`src/rtl/baud_sel_gen.sv`:
```
// Programmable baud-tick generator: divides clk into a one-cycle 'baud' strobe at
// OVERSAMPLE x the rate chosen by baud_sel. The strobe is registered.
module baud_sel_gen #(
  parameter int CLK_FREQ   = 50_000_000,
  parameter int OVERSAMPLE = 16,
  parameter int CNT_W      = 16
) (
  input  logic [1:0] baud_sel,
  input  logic       clk,
  input  logic       rst,
  input  logic       enable_baud,
  output logic       baud
);

  function automatic int rate_of(input int idx);
    case (idx)
      0:       return 9600;
      1:       return 19200;
      2:       return 38400;
      default: return 57600;
    endcase
  endfunction

  // Truncating divide; anything under 2 would leave no room between ticks.
  function automatic int div_of(input int rate);
    int d;
    d = CLK_FREQ / (rate * OVERSAMPLE);
    return (d < 2) ? 2 : d;
  endfunction

  logic [CNT_W-1:0] last_tbl [4];

  generate
    for (genvar gi = 0; gi < 4; gi++) begin : g_div
      localparam int DIV = div_of(rate_of(gi));
      assign last_tbl[gi] = CNT_W'(DIV - 1);
    end
  endgenerate

  logic [CNT_W-1:0] cnt_q, cnt_d;
  logic             baud_q, baud_d;
  logic [1:0]       sel_q;
  logic             rate_chg;

  assign rate_chg = (baud_sel != sel_q);

  // Priority: disable, then rate change, then the normal wrap/increment.
  always_comb begin
    cnt_d  = cnt_q;
    baud_d = 1'b0;
    if (!enable_baud) begin
      cnt_d = '0;
    end else if (rate_chg) begin
      cnt_d = '0;
    end else if (cnt_q == last_tbl[sel_q]) begin
      cnt_d  = '0;
      baud_d = 1'b1;
    end else begin
      cnt_d = cnt_q + 1'b1;
    end
  end

  always_ff @(posedge clk or negedge rst) begin
    if (!rst) begin
      cnt_q  <= '0;
      baud_q <= 1'b0;
      sel_q  <= 2'b00;
    end else begin
      cnt_q  <= cnt_d;
      baud_q <= baud_d;
      sel_q  <= baud_sel;
    end
  end

  assign baud = baud_q;

endmodule

```
`config.mk`:
```
export PLATFORM = ihp-sg13g2
export DESIGN_NAME = baud_sel_gen
export DESIGN_NICKNAME = d
export VERILOG_FILES = /design/src/rtl/baud_sel_gen.sv
export SDC_FILE = /design/constraint.sdc
export NUM_CORES = 1
export LEC_CHECK = 0
export BUFFER_PORTS_ARGS = -buffer_cell sg13g2_buf_4
export CAP_MARGIN = 10
export CELL_PAD_IN_SITES_DETAIL_PLACEMENT = 1
export CELL_PAD_IN_SITES_GLOBAL_PLACEMENT = 1
export CORE_MARGIN = 35
export CORE_UTILIZATION = 48
export DETAILED_ROUTE_END_ITERATION = 10
export PLACE_DENSITY = 0.79
export SLEW_MARGIN = 20
export SYNTH_ARGS = -nofsm -noshare
export SYNTH_HDL_FRONTEND = slang
export SYNTH_SLANG_ARGS = --single-unit
```
`constraint.sdc`:
```
create_clock -name clk -period 1.65 [get_ports clk]
set_clock_uncertainty 0.15 [all_clocks]
set_input_delay 0.0825 -clock clk [delete_from_list [all_inputs] [get_ports clk]]
set_output_delay 0.0825 -clock clk [all_outputs]
set_load 0.02 [all_outputs]
```
# After elaboration in Yosys (flattened, before gate mapping)
# Cells that the tools add are included.
dict set report totals {
  register_bits 19
  output_inout_bits 1
}
dict set report op_classes {
  n_addsub 1
  magnitude_cmp 1
  eq_ne 2
  muxes 9
  bitwise_logic 1
}
# cell n
set ops {}
lappend ops {{16-bit 2-to-1 mux} 5}
lappend ops {{16-bit binary-select mux with 2-bit select} 1}
lappend ops {{16-bit by 1-bit adder with 16-bit output (second input constant)} 1}
lappend ops {{16-bit == test} 1}
lappend ops {{3-bit >= comparator (second input constant)} 1}
lappend ops {{1-bit 2-to-1 mux} 3}
lappend ops {{2-bit NOT with 3-bit output} 1}
lappend ops {{2-bit inequality test} 1}

# Longest topological paths before layout
dict set report depth {
  word_depth 8
  ltp_mapped 7
}

# Worst setup path before layout
# No wires, ideal clock.
dict set report synth_path {
  path_kind {register -> register}
  startpoint {reg cnt_q[0]}
  endpoint {reg cnt_q[14]}
  setup_ns 0.126
  arrival_ns 0.952
  path_slack_ns 0.421
  stages_incl_launch_ff 7
  n_path_buf 2
  period_less_slack_ns 1.229
  path_cell_list {dfrbpq_1 -> and4_1 -> buf_8 -> nand4_1 -> buf_4 -> or3_1 -> a21oi_1}
}
dict set report synth_via {
  elab_chain_len 4
}
# element line
set synth_lines {}
lappend synth_lines {{from (decl)} 40} ;# logic [CNT_W-1:0] cnt_q, cnt_d;
lappend synth_lines {{from (signal assigned)} 69} ;# cnt_q <= cnt_d;
lappend synth_lines {{16-bit by 1-bit adder with 16-bit output / 16-bit == test (equally long branches)} {59, 55}}
lappend synth_lines {{16-bit 2-to-1 mux *} 55} ;# end else if (cnt_q == last_tbl[sel_q]) begin
lappend synth_lines {{16-bit 2-to-1 mux *} 53} ;# end else if (rate_chg) begin
lappend synth_lines {{16-bit 2-to-1 mux *} 51} ;# if (!enable_baud) begin
lappend synth_lines {{net cnt_d[14]} 40}
# Mark *: on every way through the listed nets, which the timed path passes. The rest lies on a longest branch.

# Final worst setup path
dict set report layout_path {
  startpoint {reg cnt_q[0]}
  endpoint {reg cnt_q[11]}
}
# The elaborated chain is that of the path after synthesis.

==> metrics.md <==
| Metric | Value |
|---|---|
| Pwr per Cell Area | `394 mW/mm2` |
| Cts bufs inserted | `5` |
| Mapped Cells | `around 120` |
| Die Ht | `134 um` |
| Slowest cell on crit path | `dfrbpq_1` |
| Detailed placement HPWL | `2600 um` |
| CP Launch Type | `flip-flop` |
| Commonest non-fill, non-tap cell in the layout | `dfrbpq_1` |
| WP data required | `1560 ps` |
| Family with the most delay on the worst path | `simple AND/OR/NAND/NOR gates` |
| Crit-path max cell delay | `between 200 and 300 ps` |
| Busiest grt layer | `Metal2` |
| CP Capture Type | `flip-flop` |
| Max-cap violations | `0` |
| WL final | `around 3400 um` |
| Sequential fraction of design power | `about 76%` |
| Total power draw | `0.824 mW` |
| IO buf count | `5` |
| Period minus WS final | `1510 ps` |
| Mapped Area | `slightly below 0.002 mm2` |
| Crit path DAT | `1430 ps` |
| Register area share after synthesis | `47.4%` |
| Logic gate share of total power | `approximately 4.8%` |
| Pin count of the biggest net entering global routing | `9` |
| CTS Buffer Depth | `2` |
| LEAKAGE | `106 nW` |
| Antenna-violating nets left | `0` |
| DR WL/cell | `about 25 um` |
| Max Clk Rate | `660 MHz` |
| Antenna diodes | `0` |
| Metal4 Usage GRT | `0%` |
| DRT Pass-1 Iters | `4` |
| Final cycle utilization of the critical path | `91.8%` |
| Fin cells | `133` |
| Core area | `about 0.0039 mm2` |
| Rows | `16` |
| Critical path type | `reg -> reg` |
| Clk network pwr share | `19.0%` |
| Yosys cell types | `26` |
| DRC | `0` |
| Least-Margin Pin Slew | `372 ps` |
| Slew headroom | `a little under nine tenths` |
| Fillers | `270` |
| Yosys reg bits | `19` |
| Net Sw Frac | `roughly 15%` |
| Vias in the first global route | `871` |
| Grt ovf | `0` |
| Max-fanout violation count | `0` |
| Die Span X | `134 um` |
| H-tree levels | `2` |
| TritonCTS clock tree | `done` |
| All-layer global routing usage | `2.62%` |
| Pint | `about 0.70 mW` |
| Initial Util | `between 50 and 60%` |
| Die area | `0.0179 mm2` |
| Largest cells by area after synthesis | `dfrbpq_1 47%, o21ai_1 4.6%, nand2_1 4.4%` |
| Metal3 GRT Util | `3.93%` |
| Sinks on Clock Net | `19` |
| Via density | `6.77` |
| Commonest cells after routing, fill and taps aside | `19 x dfrbpq_1, 12 x nand2_1, 10 x o21ai_1, 10 x nor2_1` |
| Via count | `900` |
| Taps Inserted | `0` |
| Sum Neg Setup Slack | `0 ps` |
| Post-CTS Resized | `0` |
| Worst IR Drop VDD | `4.16 mV` |
| Skew-Pair Late Insertion Delay | `190 ps` |
| Post-synth top area cell | `dfrbpq_1` |
| Status | `completed` |
| Layout cell share with drive strength beyond 1 | `roughly 8.3%` |
| Mean Syn Cell Area | `around 16 um2` |
| Metal2 usage | `6.84%` |
| Post-synthesis net count | `124` |
| Tightest hold margin | `9.53 ps` |
| Critical-path maximum fanout | `8` |
| Final hold violation count | `0` |
| First-pass GRT wire length | `about 5300 um` |
| Synth warn | `1` |
| Dpl cells | `124` |
| Root Driver | `buf_2` |
| Final core occ | `between 50% and 60%` |
| CP Buf/Inv Count | `1` |
| Synth top area share | `about 47%` |
| Placer Congestion | `0.464` |
| Num ports | `6` |
| Worst-path clk slew | `60 ps` |
| Post-synth top flop | `dfrbpq_1` |
| Endpoints failing setup | `0` |
| DR iter-0 viols | `57` |
| Initial antenna violation count | `0` |
| Area Growth Syn to Fin | `6.56%` |
| Hold Crit Class | `in -> reg` |
| RSZ-0062 raised after global routing | `no` |
| Net count, final | `139` |
| Critical Path, Cell by Cell | `and4_1 -> nand4_1 -> buf_1 -> or3_1 -> a21oi_1` |
| Sw power | `0.122 mW` |
| Slew Viols, Final | `0` |
## per-layer routing
layer	up-vias	part of all wire [%]	wire (um)
Metal2	420	57	1910
Metal5	-	0	0
Metal3	6	42	1420
Metal1	474	-	-
Metal4	0	0.95	32
## area by class of cell
class | count | area [um2] | share of cell area (%)
clock buffers | 5 | 45.4 | 2.17
clock inverters | 1 | 5.44 | 0.260
inverters | 3 | 16.3 | 0.781
multi-input cells | 90 | 922 | 44.1
flip-flops and latches | 19 | 931 | 44.5
repair buffers | 15 | 172 | 8.24
## power groups by stage
stage          registers, mW  clock network, mW  logic (mW)
2_1_floorplan          0.636                  0      0.0172
3_3_place_gp           0.637                  0      0.0346
3_5_place_dp           0.637                  0      0.0355
4_1_cts                0.626              0.165      0.0400
5_1_grt                0.626              0.176      0.0432
6_report               0.627              0.157      0.0397
## stage by stage
stage	setup WS (ps)	instance area [um2]
after detailed placement	180	1990
after global placement	231	1990
after global routing	67.4	2090
after floorplan	421	1960
final	136	2090
after CTS	153	2090
## synth_stat cells, types with 4 or more instances
library cell,instances
a21oi_1,8
a221oi_1,5
dfrbpq_1,19
nand2_1,12
nand2b_1,4
nand3_1,7
nand4_1,8
nor2_1,10
o21ai_1,10
or3_1,5
xnor2_1,4
xor2_1,4
## tightest hold or removal path: stages
cell and delay [ps]:
buf_4 60, and3_1 100, nand2_1 40, a21oi_1 30
## timing repair
item | 4_1_cts | 5_1_grt
setup buffers | 0 | 0
endpoints found under the hold margin | 7 | 0
hold buffers | 3 | 0
## state kept, by name, summed over array words and instances, names as in the netlist
name,count
cnt_q,16
sel_q,2
baud,1
## kinds of logic after synthesis
group / synth area share [%]
and+or+nand+nor: 28.5
AOI/OAI and AO/OA: 12.6
buffers and inverters: 5.64
xor gates and xnor gates: 5.92
DFF: 47.4
## path summary, 6_finish.rpt
check                            end   startpoint  depth (start not counted)  slack, ps
setup / recovery           cnt_q[11]     cnt_q[0]                          5        140
hold / removal              cnt_q[2]  enable_baud                          4         10
setup reg to reg           cnt_q[11]     cnt_q[0]                          5        140
hold reg to reg            cnt_q[15]    cnt_q[15]                          2        180
max in group asynchronous   cnt_q[9]          rst                          3        750
min in group asynchronous  cnt_q[12]          rst                          2        320
Power figures use the tool's default switching activity.
